**src/rtl/fetch_stage.sv**
```systemverilog
// Instruction fetch: owns the PC, addresses the instruction memory and
// registers each fetched word (or a fault marker) into the IF/ID slot.
module fetch_stage #(
  parameter int unsigned    N          = 64,
  parameter logic [N-1:0]   RESET_PC   = '0,
  parameter int unsigned    IMEM_WORDS = 1024
) (
  input  logic         clk,
  input  logic         rst,
  output logic [N-1:0] imem_addr,
  input  logic [31:0]  imem_instr,
  input  logic         redirect_valid,
  input  logic [N-1:0] redirect_pc,
  input  logic         id_ready,
  output logic         id_valid,
  output logic [31:0]  id_instr,
  output logic [N-1:0] id_pc,
  output logic [N-1:0] id_pc_plus4,
  output logic         id_fault,
  output logic [1:0]   id_fault_cause
);

  localparam logic [31:0] NOP   = 32'h0000_0013;
  localparam logic [N:0]  LIMIT = (N+1)'(IMEM_WORDS) << 2;

  typedef enum logic {FETCH, HOLD} state_t;

  state_t       state_q, state_d;
  logic [N-1:0] pc_q, pc_d;
  logic         valid_q, valid_d;
  logic [31:0]  instr_q, instr_d;
  logic [N-1:0] idpc_q, idpc_d;
  logic [N-1:0] plus4_q, plus4_d;
  logic         fault_q, fault_d;
  logic [1:0]   cause_q, cause_d;

  logic         advance;
  logic         misaligned;
  logic         out_of_range;
  logic [1:0]   cause;
  logic [N-1:0] pc_plus4;

  assign advance      = !valid_q || id_ready;
  assign pc_plus4     = pc_q + N'(4);
  assign misaligned   = pc_q[1:0] != 2'b00;
  assign out_of_range = {1'b0, pc_q} >= LIMIT;
  assign cause        = misaligned   ? 2'b01 :
                        out_of_range ? 2'b10 : 2'b00;

  always_comb begin
    state_d = state_q;
    pc_d    = pc_q;
    valid_d = valid_q;
    instr_d = instr_q;
    idpc_d  = idpc_q;
    plus4_d = plus4_q;
    fault_d = fault_q;
    cause_d = cause_q;
    if (redirect_valid) begin
      valid_d = 1'b0;
      pc_d    = redirect_pc;
      state_d = FETCH;
    end else begin
      unique case (state_q)
        FETCH: begin
          if (advance) begin
            idpc_d  = pc_q;
            plus4_d = pc_plus4;
            valid_d = 1'b1;
            if (cause != 2'b00) begin
              // pc parks on the faulting address until redirected
              instr_d = NOP;
              fault_d = 1'b1;
              cause_d = cause;
              state_d = HOLD;
            end else begin
              instr_d = imem_instr;
              fault_d = 1'b0;
              cause_d = 2'b00;
              pc_d    = pc_plus4;
            end
          end
        end
        HOLD: begin
          if (valid_q && id_ready) valid_d = 1'b0;
        end
        default: ;
      endcase
    end
  end

  always_ff @(posedge clk or posedge rst) begin
    if (rst) begin
      state_q <= FETCH;
      pc_q    <= RESET_PC;
      valid_q <= 1'b0;
      instr_q <= NOP;
      idpc_q  <= '0;
      plus4_q <= '0;
      fault_q <= 1'b0;
      cause_q <= 2'b00;
    end else begin
      state_q <= state_d;
      pc_q    <= pc_d;
      valid_q <= valid_d;
      instr_q <= instr_d;
      idpc_q  <= idpc_d;
      plus4_q <= plus4_d;
      fault_q <= fault_d;
      cause_q <= cause_d;
    end
  end

  assign imem_addr      = pc_q;
  assign id_valid       = valid_q;
  assign id_instr       = instr_q;
  assign id_pc          = idpc_q;
  assign id_pc_plus4    = plus4_q;
  assign id_fault       = fault_q;
  assign id_fault_cause = cause_q;

endmodule

```
**config.mk**
```make
export PLATFORM = ihp-sg13g2
export DESIGN_NAME = fetch_stage
export DESIGN_NICKNAME = d
export VERILOG_FILES = /design/src/rtl/fetch_stage.sv
export SDC_FILE = /design/constraint.sdc
export NUM_CORES = 1
export LEC_CHECK = 0
export ABC_AREA = 0
export BUFFER_PORTS_ARGS = -buffer_cell sg13g2_buf_2
export CORE_ASPECT_RATIO = 1.1
export CORE_MARGIN = 30
export CORE_UTILIZATION = 40
export CTS_BUF_LIST = sg13g2_buf_4 sg13g2_buf_8
export CTS_CLUSTER_DIAMETER = 30
export DETAILED_ROUTE_END_ITERATION = 12
export PLACE_DENSITY = 0.62
export SKIP_CTS_REPAIR_TIMING = 1
export SYNTH_ARGS = -nofsm -noshare
export SYNTH_HDL_FRONTEND = slang
export SYNTH_SLANG_ARGS = --single-unit
```
**constraint.sdc**
```tcl
create_clock -name clk -period 5.1 [get_ports clk]
set_input_delay 0.51 -clock clk [delete_from_list [all_inputs] [get_ports clk]]
set_output_delay 0.51 -clock clk [all_outputs]
set_load 0.05 [all_outputs]
```
-- After elaboration in Yosys (flattened, before gate mapping)
Cells that the tools add are included.
- bits in writable memories: 0
- register bits: 229
- latch bits: 0
- memories: 0
- memory bits (read-only): 0
- bits of input ports: 100
- output and inout port bits: 228
- word-level logic and storage cells: 41
- div/mod/pow operators: 0
- magnitude comparators: 1
- bitwise operators: 2
- add/subtract/negate cells: 1
- equality and inequality tests: 4
- reduce and logical (&&, ||, !) cells: 9
- mux-type cells: 16
- multipliers: 0
- shift operators: 0
- operator list (operator ; number):
    64-bit two-way mux ; 4
    64-bit by 3-bit adder with 64-bit output (second input constant) ; 1
    64-bit by 13-bit >= comparator with 1-bit output (second input constant) ; 1
    32-bit two-way mux ; 1
    1-bit two-way mux ; 7
    2-bit two-way mux ; 3
    3-bit AND reduction ; 2
    2-bit nonzero test ; 3
    2-bit inequality test (second input constant) ; 2
    3-bit by 2-bit inequality test with 1-bit output (second input constant) ; 1
    3-bit inequality test (second input constant) ; 1
    1-bit inverter ; 2
    1-bit one-hot mux with 2 select lines ; 1
    2-bit AND reduction ; 1
    1-bit logical AND ; 1
    1-bit zero test ; 1
    1-bit logical OR ; 1

-- Logic depth before layout (Yosys ltp)
Gate-level depths: netlist of run 1.
- depth in word-level cells: 8
- mapped depth: 10
- mapped depth without buffers: 6

-- Worst setup path before layout of run 1
No wires, ideal clock.
- path type: register to register
- from: register pc_q[34], in the netlist imem_addr[34]
- to: register plus4_q[53], in the netlist id_pc_plus4[53]
- period minus slack after synthesis: 1600 ps
- buffers on the path: 3
- stages on the path, launching flop included: 10
- data required time: 4972 ps
- setup time: 128 ps
- setup slack: 3500 ps
- arrival time: 1471 ps
- cells stage by stage: dfrbpq_1 > buf_4 > nand4_1 > buf_4 > nor3_2 > and4_1 > buf_2 > nand4_1 > xor2_1 > o21ai_1
- word-level cells in the longest chain between the ends: 1
- RTL lines (element ; line ; text):
    start: declaration ; 29 ; logic [N-1:0] pc_q, pc_d;
    start signal: assignment ; 104 ; pc_q <= pc_d;
    64-bit by 3-bit adder with 64-bit output ; 44 ; assign pc_plus4 = pc_q + N'(4);
    end signal: assignment ; 108 ; plus4_q <= plus4_d;
    end: declaration ; 33 ; logic [N-1:0] plus4_q, plus4_d;
No other way between the ends.
A chain may end at the register's enable or synchronous reset.

-- Worst setup path after layout of run 1
- from: register pc_q[15], in the netlist imem_addr[15]
- to: register instr_q[22], in the netlist id_instr[22]
- word-level cells in the longest chain between the ends: 5
- RTL lines (element ; line ; text):
    64-bit by 13-bit >= comparator with 1-bit output ; 46 ; assign out_of_range = {1'b0, pc_q} >= LIMIT;
    2-bit two-way mux ; 48 ; out_of_range ? 2'b10 : 2'b00;
    2-bit two-way mux ; 47 ; assign cause = misaligned ? 2'b01 :
    2-bit nonzero test ; 70 ; if (cause != 2'b00) begin
    32-bit two-way mux ; 70 ;
    end signal: assignment ; 106 ; instr_q <= instr_d;
    end: declaration ; 31 ; logic [31:0] instr_q, instr_d;
No other way between the ends.

==> results of run 1 <==
## per-layer routing
layer | global-route usage | wire length [µm]
Metal5 | 0 | 0
Metal4 | 0.003609 | 1181
Metal3 | 0.1431 | 23400
Metal2 | 0.2009 | 25180
## state kept, by name, summed over array words and instances (netlist names)
register / cells
id_pc_plus4: 62
imem_addr: 64
state_q: 1
id_valid: 1
id_pc: 64
id_fault_cause: 2
id_fault: 1
id_instr: 32
## power breakdown
part | internal [mW] | switching [mW] | total [mW]
Sequential | 2.70 | 0.122 | 2.82
Clock | 1.55 | 0.709 | 2.26
Combinational | 0.282 | 0.666 | 0.948
Total | 4.53 | 1.50 | 6.03
## kinds of logic after synthesis
group,synth area share
and+or+nand+nor,0.1161
DFF,0.6053
buffers and inverters,0.05857
AOI/OAI and AO/OA,0.06848
muxes,0.09777
xor gates and xnor gates,0.05373
## tightest hold or removal path: stages, from the launching register on
cell	delay [ns]
dfrbpq_1	0.17
nand2_1	0.04
o21ai_1	0.04
## cell type report
class / count / area (µm²) / area share
Clock buffer: 106 / 2500 / 0.1040
Clock inverter: 37 / 270.3 / 0.01125
Inverter: 48 / 261.3 / 0.01087
Multi-Input combinational cell: 538 / 6176 / 0.2570
Sequential cell: 227 / 11120 / 0.4627
Timing Repair Buffer: 429 / 3707 / 0.1542
## cell usage in the layout, fill, tap and decap left out, types with 3 or more instances in the layout
cell type,netlist,routed
a22oi_1,29,29
buf_1,58,102
inv_2,0,20
inv_1,48,59
nor3_2,4,4
nor4_2,3,3
nand3_1,24,24
nor2_1,18,18
buf_8,3,106
nor4_1,24,24
a21oi_1,6,6
buf_2,26,327
nor3_1,8,8
xnor2_1,35,35
nand4_1,20,20
and4_1,5,5
nand2_1,112,112
dfrbpq_1,227,227
mux2_1,99,99
inv_4,0,6
o21ai_1,92,92
nor2b_1,4,4
and2_1,9,9
xor2_1,33,33
## cell usage after synthesis
| cell | n | area [µm²] |
|---|---|---|
| xnor2_1 | 35 | 508.0 |
| nor2b_1 | 4 | 36.29 |
| buf_1 | 58 | 420.9 |
| a21oi_1 | 6 | 54.43 |
| nand2b_1 | 2 | 18.14 |
| or3_1 | 2 | 25.40 |
| or2_1 | 1 | 9.072 |
| a221oi_1 | 2 | 29.03 |
| and4_1 | 5 | 72.58 |
| xor2_1 | 33 | 479.0 |
| dfrbpq_1 | 227 | 11120 |
| nand4_1 | 20 | 217.7 |
| mux2_1 | 99 | 1796 |
| buf_4 | 6 | 87.09 |
| nor2_1 | 18 | 130.6 |
| a21o_1 | 2 | 25.40 |
| buf_8 | 3 | 70.76 |
| and2_1 | 9 | 81.65 |
| and3_1 | 1 | 12.70 |
| nand2_1 | 112 | 812.9 |
| inv_1 | 48 | 261.3 |
| nor4_2 | 3 | 65.32 |
| nor4_1 | 24 | 261.3 |
| nand3b_1 | 1 | 12.70 |
| nor3_2 | 4 | 65.32 |
| nand2_2 | 2 | 21.77 |
| nand3_1 | 24 | 217.7 |
| nor3_1 | 8 | 72.58 |
| o21ai_1 | 92 | 834.6 |
| a22oi_1 | 29 | 314.6 |
| buf_2 | 26 | 235.9 |
## stage by stage
step | instance area, µm² | worst slack (ns) | utilization | std cells
floorplan | 18370 | 0.5410 | - | 906
detailed placement | 21260 | 2.424 | 0.4674 | 1242
CTS | 24040 | 2.422 | 0.5283 | 1385
finish | 24040 | 2.621 | 0.5283 | 1385
global route | 24040 | 2.211 | 0.5283 | 1385
global placement | 21260 | 2.470 | 0.4674 | 1242
## worst max-delay path by stage
| stage | from | to | slack (ns) |
|---|---|---|---|
| floorplan | rst | id_fault | 0.54 |
| global placement | imem_addr[15] | id_instr[26] | 2.47 |
| detailed placement | imem_addr[15] | id_instr[22] | 2.42 |
| CTS | imem_addr[15] | id_instr[22] | 2.42 |
| global route | imem_addr[15] | id_instr[28] | 2.21 |
| finish | imem_addr[15] | id_instr[22] | 2.62 |
==> summary.md, run 1 <==
| Metric | Value |
|---|---|
| Post-route clock period utilization | 0.4860 |
| Initial antenna violation count | 0 |
| DRC Markers | 0 |
| DRT Pass-1 Iters | 4 |
| Status | finished with violations |
| Worst r2r dst | id_instr[22] |
| Pwr Total | 6.032 mW |
| Core Region | 45500 µm² |
| Htree depth | 4 |
| Worst-path clk slew | 0.03 ns |
| All-Layer GR Usage | 0.08545 |
| Largest net degree at the start of global routing | 17 |
| Cell Area, Synth | 18370 µm² |
| Clk sinks | 227 |
| Max Clk Rate | 0.4035 GHz |
| Root buf cell | buf_8 |
| Tightest Pin Transition | 0.7036 ns |
| Min Tclk post-route | 2.479 ns |
| Die H | 284.8 µm |
| Cell repeated most along the worst path | buf_1 |
| Tap Cells | 0 |
| Vias in the first global route | 8546 |
| TritonCTS Buffers | 85 |
| Ports | 328 |
| Crit. End Element | flip-flop |
| Initial detailed-routing violation count | 358 |
| Cells after Synth | 906 |
| Setup violators final | 0 |
| Worst hold path cell count | 2 |
| CP required | 5.31 ns |
| Std-Cell Rows | 59 |
| Via density | 5.845 |
| Ys Warns | 1 |
| I/O Buffers | 327 |
| Maximum vdd drop | 0.003653 V |
| Initial core utilization | 0.4038 |
| Final hold slack | 0.2795 ns |
| Skew final | 0.02054 ns |
| # diodes | 0 |
| RR Startpoint | imem_addr[15] |
| Max Cap Viol | 0 |
| Failing checks | max-fanout violations |
| Final-report max-slew violation count | 0 |
| Worst path top cell family by delay | simple AND/OR/NAND/NOR gates |
| Max-fanout violation count | 1 |
| Crit-path cells | nor4_1 -> nand4_1 -> nor4_2 -> and2_1 -> buf_1 -> buf_1 -> buf_1 -> buf_1 -> buf_1 -> a22oi_1 -> inv_1 |
| Clk Latency, worst-skew pair | 0.34 ns |
| Hold Path Class | reg2reg |
| Fill cells | 2523 |
| RePlAce Congestion | 0.5970 |
| Lkg Pwr | 1516 nW |
| Final Hold Fails | 0 |
| Count of cell types in the netlist | 31 |
| Gr ovfl total | 0 |
| CTS tree | built |
| PwrDens | 251.0 nW/µm² |
| CP peak stage delay | 0.35 ns |
| Min-delay src | id_pc[40] |
| Die width | 264.3 µm |
| Startpoint Class | flip-flop |
| Layout net count | 1429 |
| R2r setup slk | 2.62 ns |
| Setup TNS | 0 ns |
| Worst reg2reg path depth | 11 |
| Post-synthesis sequential area ratio | 0.6053 |
| Syn Nets | 1006 |
| CTS Buffer Depth | 3 |
| Post-route ant nets | 0 |
| Crit Path Max Fanout | 8 |
| Mean routed wirelength per cell | 35.93 µm |
| Buf+Inv Stages, Crit Path | 6 |
| Hold Path End | id_pc[40] |
| Die Area | 75280 µm² |
| Max_slew headroom | 0.7194 |
| Crit path kind | reg2reg |
| Vias | 8095 |
| Slowest cell on crit path | nor4_2 |
| DPL Wire Length | 39.99 mm |
| Register bit total from synthesis | 227 |
| Avg Cell Area, Syn | 20.28 µm² |
| Final wirelength | 49.76 mm |
| First-pass GRT wire length | 70.83 mm |
| WP data arrival | 2.69 ns |
| RSZ-0062 raised after global routing | no |
| Share of layout cells above drive strength 1 | 0.3379 |
| Critical path depth in cells | 11 |
| Area grow syn2layout | 30.82% |
No activity file was read; power rests on OpenSTA's default activity.
==> run 2, diff against run 1 <==
Settings changed: PLACE_DENSITY 0.62 to 0.65.
Clock period 5.1 ns to 2 ns, I/O delays scaled along.
==> summary.md, run 2 (synthesis results as in run 1) <==
| Metric | Value |
|---|---|
| Startpoint Class | flip-flop |
| Die Area | 75280 µm² |
| Die H | 284.8 µm |
| Hold Path End | imem_addr[8] |
| Cell Count, Final, Fillers Out | 1406 |
| Worst r2r dst | id_pc_plus4[60] |
| RR Startpoint | imem_addr[29] |
| Vias | 8219 |
| Highest-count cells in the layout ignoring fill and taps | buf_2 (337), dfrbpq_1 (227), buf_1 (131), nand2_1 (112), mux2_1 (99) |
| Fill cells | 2517 |
| Setup violators final | 0 |
| Root buf cell | buf_8 |
| Tightest Pin Transition | 0.3298 ns |
| Skew final | 0.01268 ns |
| All-Layer GR Usage | 0.08445 |
| Vias in the first global route | 8590 |
| DRC Markers | 0 |
| Failing checks | max-fanout violations |
| Htree depth | 4 |
| Die width | 264.3 µm |
| Metal4 wire length | 526 µm |
| Post-route clock period utilization | 0.8737 |
| Via density | 5.846 |
| Largest net degree at the start of global routing | 17 |
| WP data arrival | 1.94 ns |
| Status | finished with violations |
| Clk Latency, worst-skew pair | 0.32 ns |
| PwrDens | 608.8 nW/µm² |
| Share of layout cells above drive strength 1 | 0.3272 |
| Max_slew headroom | 0.8685 |
| Initial antenna violation count | 0 |
| Std-Cell Rows | 59 |
| CP required | 2.19 ns |
| Crit. End Element | flip-flop |
| Placed insts | 1282 |
| Min Tclk post-route | 1.747 ns |
| Worst hold path cell count | 3 |
| Metal2 WL | 25.97 mm |
| Multi-input combinational cell area | 6176 µm² |
| Setup TNS | 0 ns |
| DRT Pass-1 Iters | 4 |
| Final wirelength | 49.42 mm |
| Gr ovfl total | 0 |
| Sw frac | 0.2500 |
| Clk sinks | 227 |
| RSZ-0062 raised after global routing | no |
| Max-fanout violation count | 1 |
| Post-route ant nets | 0 |
| Worst-path clk slew | 0.02 ns |
| Max Clk Rate | 0.5723 GHz |
| R2r setup slk | 0.25 ns |
| Mean routed wirelength per cell | 35.15 µm |
| Core Region | 45500 µm² |
| Final-report max-slew violation count | 0 |
| I/O Buffers | 327 |
| Combinational power share | 0.170 |
| Layout net count | 1468 |
| Max Cap Viol | 0 |
| Clock share of power | 0.340 |
| Psw | 3.654 mW |
| Maximum vdd drop | 0.01403 V |
| Crit path kind | reg2reg |
| Internal | 10.96 mW |
| First-pass GRT wire length | 69.81 mm |
| Lkg Pwr | 1513 nW |
| TritonCTS Buffers | 79 |
| RePlAce Congestion | 0.5935 |
| Final Hold Fails | 0 |
| # diodes | 0 |
| Tap Cells | 0 |
| Ports | 328 |
| DPL Wire Length | 40.17 mm |
| CTS Buffer Depth | 3 |
| DR WL Metal3 | 22.92 mm |
| Initial core utilization | 0.4038 |
| Reg power frac | 0.490 |
| Min-delay src | redirect_pc[8] |
| Initial detailed-routing violation count | 399 |
| Area grow syn2layout | 30.67% |
| Commonest non-fill, non-tap cell in the layout | buf_2 |
| Hold Path Class | in2reg |
| CTS tree | built |
| Crit Path Max Fanout | 8 |
| Register area | 11120 µm² |
| Worst reg2reg path depth | 8 |
## run 2: cell types whose count changed in the layout (fill, tap and decap cells not counted), sizes merged
cell,previous run,this run
dlygate4sd3,0,3
inv,85,78
buf,535,560
## run 2: layout make-up
cell class | instances | share of cell area
Clock buffer | 89 | 0.08744
Sequential cell | 227 | 0.4632
Inverter | 48 | 0.01111
Multi-Input combinational cell | 538 | 0.2573
Clock inverter | 30 | 0.009447
Timing Repair Buffer | 474 | 0.1716
## run 2: worst max-delay path, cell delays in order, from the launching register on
cell      delay [ns]
dfrbpq_1        0.20
buf_1           0.18
nand4_1         0.28
nor2_1          0.21
nand2_2         0.16
buf_1           0.19
nor4_1          0.20
xnor2_1         0.13
o21ai_1         0.08
## run 2: how the worst max path moves through the flow
stage	start	end
finish	imem_addr[29]	id_pc_plus4[60]
global route	imem_addr[55]	imem_addr[6]
CTS	imem_addr[55]	id_instr[23]
detailed placement	imem_addr[55]	id_instr[23]
global placement	imem_addr[55]	id_instr[24]
floorplan	imem_addr[34]	id_pc_plus4[53]
## run 2: layer usage
metal	GRT usage	up-vias	share of wire
Metal5	0	-	0
Metal1	-	4226	-
Metal2	0.2038	3917	0.53
Metal4	0	0	0.011
Metal3	0.1400	76	0.46
## run 2: through the flow
stage	utilization	hold WS (ns)	area, µm²	power (mW)	worst slack, ns
global placement	0.4751	0.2718	21620	9.695	0.1530
floorplan	-	0.2625	18380	8.812	0.4002
detailed placement	0.4751	0.2747	21620	9.711	0.09757
finish	0.5277	0.05119	24010	14.62	0.2527
global route	0.5277	0.01313	24010	15.04	0.07276
CTS	0.5263	-0.007858	23940	14.66	0.09931
## run 2: power groups by stage
stage / sequential (mW) / combinational, mW / clock [mW]
floorplan: 8.17 / 0.641 / 0
global placement: 7.20 / 2.50 / 0
detailed placement: 7.20 / 2.51 / 0
CTS: 7.17 / 2.51 / 4.98
global route: 7.22 / 2.62 / 5.20
finish: 7.16 / 2.49 / 4.96
==> run 3, diff against run 2 <==
Settings changed: GPL_TIMING_DRIVEN from default to 0.
==> summary.md, run 3 (synthesis results as in run 1) <==
| Metric | Value |
|---|---|
| Post-layout util | 0.5369 |
| Status | finished with violations |
| Maximum vdd drop | 0.007325 V |
| CP peak stage delay | 0.22 ns |
| Max-fanout violation count | 1 |
| Root buf cell | buf_8 |
| All-Layer GR Usage | 0.09254 |
| Clk Latency, worst-skew pair | 0.32 ns |
| Post-route clock period utilization | 0.9234 |
| Tightest Pin Transition | 0.7672 ns |
| CTS Buffer Depth | 3 |
| Buf+Inv Stages, Crit Path | 5 |
| PwrDens | 599.2 nW/µm² |
| Crit-path cells | buf_1 -> nand3_1 -> buf_4 -> nor4_2 -> buf_8 -> nand2_2 -> buf_4 -> buf_1 -> nor4_1 -> xnor2_1 -> o21ai_1 |
| Worst reg2reg path depth | 11 |
| Multi-input combinational cell area | 6231 µm² |
| Worst r2r dst | id_pc_plus4[62] |
| Mean routed wirelength per cell | 37.41 µm |
| Core Region | 45500 µm² |
| TritonCTS Buffers | 81 |
| Pwr Total | 14.64 mW |
| DPL Wire Length | 43.98 mm |
| Vias | 8395 |
| Max_slew headroom | 0.6940 |
| RePlAce Congestion | 0.5916 |
| RR Startpoint | imem_addr[14] |
| Area grow syn2layout | 32.95% |
| Hold Path End | imem_addr[47] |
| DRT Pass-1 Iters | 4 |
| Die H | 284.8 µm |
| Startpoint Class | flip-flop |
| Commonest non-fill, non-tap cell in the layout | buf_2 |
| Fill cells | 2496 |
| I/O Buffers | 326 |
| CP required | 2.19 ns |
| Max Clk Rate | 0.5415 GHz |
| # diodes | 0 |
| Worst hold path cell count | 3 |
| Initial core utilization | 0.4038 |
| Tap Cells | 0 |
| Die width | 264.3 µm |
| First-pass GRT wire length | 75.69 mm |
| Post-route ant nets | 0 |
| Initial detailed-routing violation count | 388 |
| Gr ovfl total | 0 |
| Highest-count cells in the layout ignoring fill and taps | buf_2 (358), dfrbpq_1 (227), buf_1 (133), nand2_1 (112), mux2_1 (99) |
| Hold Path Class | in2reg |
| Die Area | 75280 µm² |
| Register area | 11120 µm² |
| Initial antenna violation count | 0 |
| Setup violators final | 0 |
| Htree depth | 4 |
| Vias in the first global route | 9017 |
| Crit Path Max Fanout | 8 |
| Min Tclk post-route | 1.847 ns |
| Worst path top cell family by delay | buffers and inverters |
| Final-report max-slew violation count | 0 |
| Max Cap Viol | 0 |
| Std-Cell Rows | 59 |
| CTS tree | built |
| Clk sinks | 227 |
| Lkg Pwr | 1494 nW |
| Failing checks | max-fanout violations |
| Share of layout cells above drive strength 1 | 0.3444 |
| Final Hold Fails | 0 |
| Slowest cell on crit path | nor4_1 |
| Largest net degree at the start of global routing | 17 |
| Ports | 328 |
| Skew final | 0.01079 ns |
| R2r setup slk | 0.15 ns |
| Crit path kind | reg2reg |
| CP startpoint | imem_addr[14] |
| RSZ-0062 raised after global routing | no |
| Final wirelength | 53.98 mm |
| Worst-path clk slew | 0.03 ns |
| Crit. End Element | flip-flop |
| Min-delay src | redirect_pc[47] |
| Via density | 5.818 |
| Layout net count | 1504 |
| DRC Markers | 0 |
| WP data arrival | 2.04 ns |
## run 3: changes by cell type in the layout (fill, tap and decap cells not counted), moves of 2 or more
cell    change
buf_1       +2
buf_2      +21
buf_4       +9
inv_1       +3
inv_2       -3
inv_4       +7
nor4_1      -5
nor4_2      +5
## run 3: where the power goes
group / switching [mW] / internal (mW)
Sequential: 0.250 / 6.89
Clock: 1.67 / 3.24
Combinational: 1.81 / 0.778
Total: 3.73 / 10.9
## run 3: how the worst max path moves through the flow
stage | to | slack, ns | cells past startpoint
after floorplan | id_pc_plus4[53] | 0.40 | 9
after global placement | id_pc_plus4[18] | 0.04 | 2
after detailed placement | id_pc_plus4[4] | -0.32 | 10
after CTS | id_pc[61] | -0.24 | 10
after global routing | id_pc_plus4[58] | 0.01 | 11
final | id_pc_plus4[62] | 0.15 | 11
## run 3: per-layer routing
| metal | wire, µm | vias to the layer above | share of wire | track usage |
|---|---|---|---|---|
| Metal1 | - | 4301 | - | - |
| Metal2 | 28030 | 3997 | 0.52 | 0.2221 |
| Metal3 | 24820 | 97 | 0.46 | 0.1531 |
| Metal4 | 1129 | 0 | 0.021 | 0.001662 |
| Metal5 | 0 | - | 0 | 0 |
## run 3: worst register-to-register path: cells and delay by family, from the launching register on
kind                      cells  stage delay (ns)
DFF                           1             0.18
xor gates and xnor gates      1             0.13
and+or+nand+nor               4             0.60
AOI/OAI and AO/OA             1             0.08
buffers and inverters         5             0.74
## run 3: layout make-up
class	instances	area share
multi-input combinational	538	0.2551
clock buffer	86	0.08304
buffer	93	0.03335
sequential	227	0.4552
inverter	48	0.01092
clock inverter	36	0.01144
timing repair buffer	415	0.1509
## run 3: through the flow
step	std cells	worst slack (ns)	setup TNS, ns	area, µm²	hold WS [ns]
6_report	1443	0.1533	0	24430	0.04098
5_1_grt	1443	0.01455	0	24430	0.007997
4_1_cts	1435	-0.2439	-4.623	24230	-0.004290
3_5_place_dp	1313	-0.3205	-6.965	21920	0.2754
3_3_place_gp	1232	0.03915	0	21340	0.2709
2_1_floorplan	906	0.4002	0	18380	0.2625
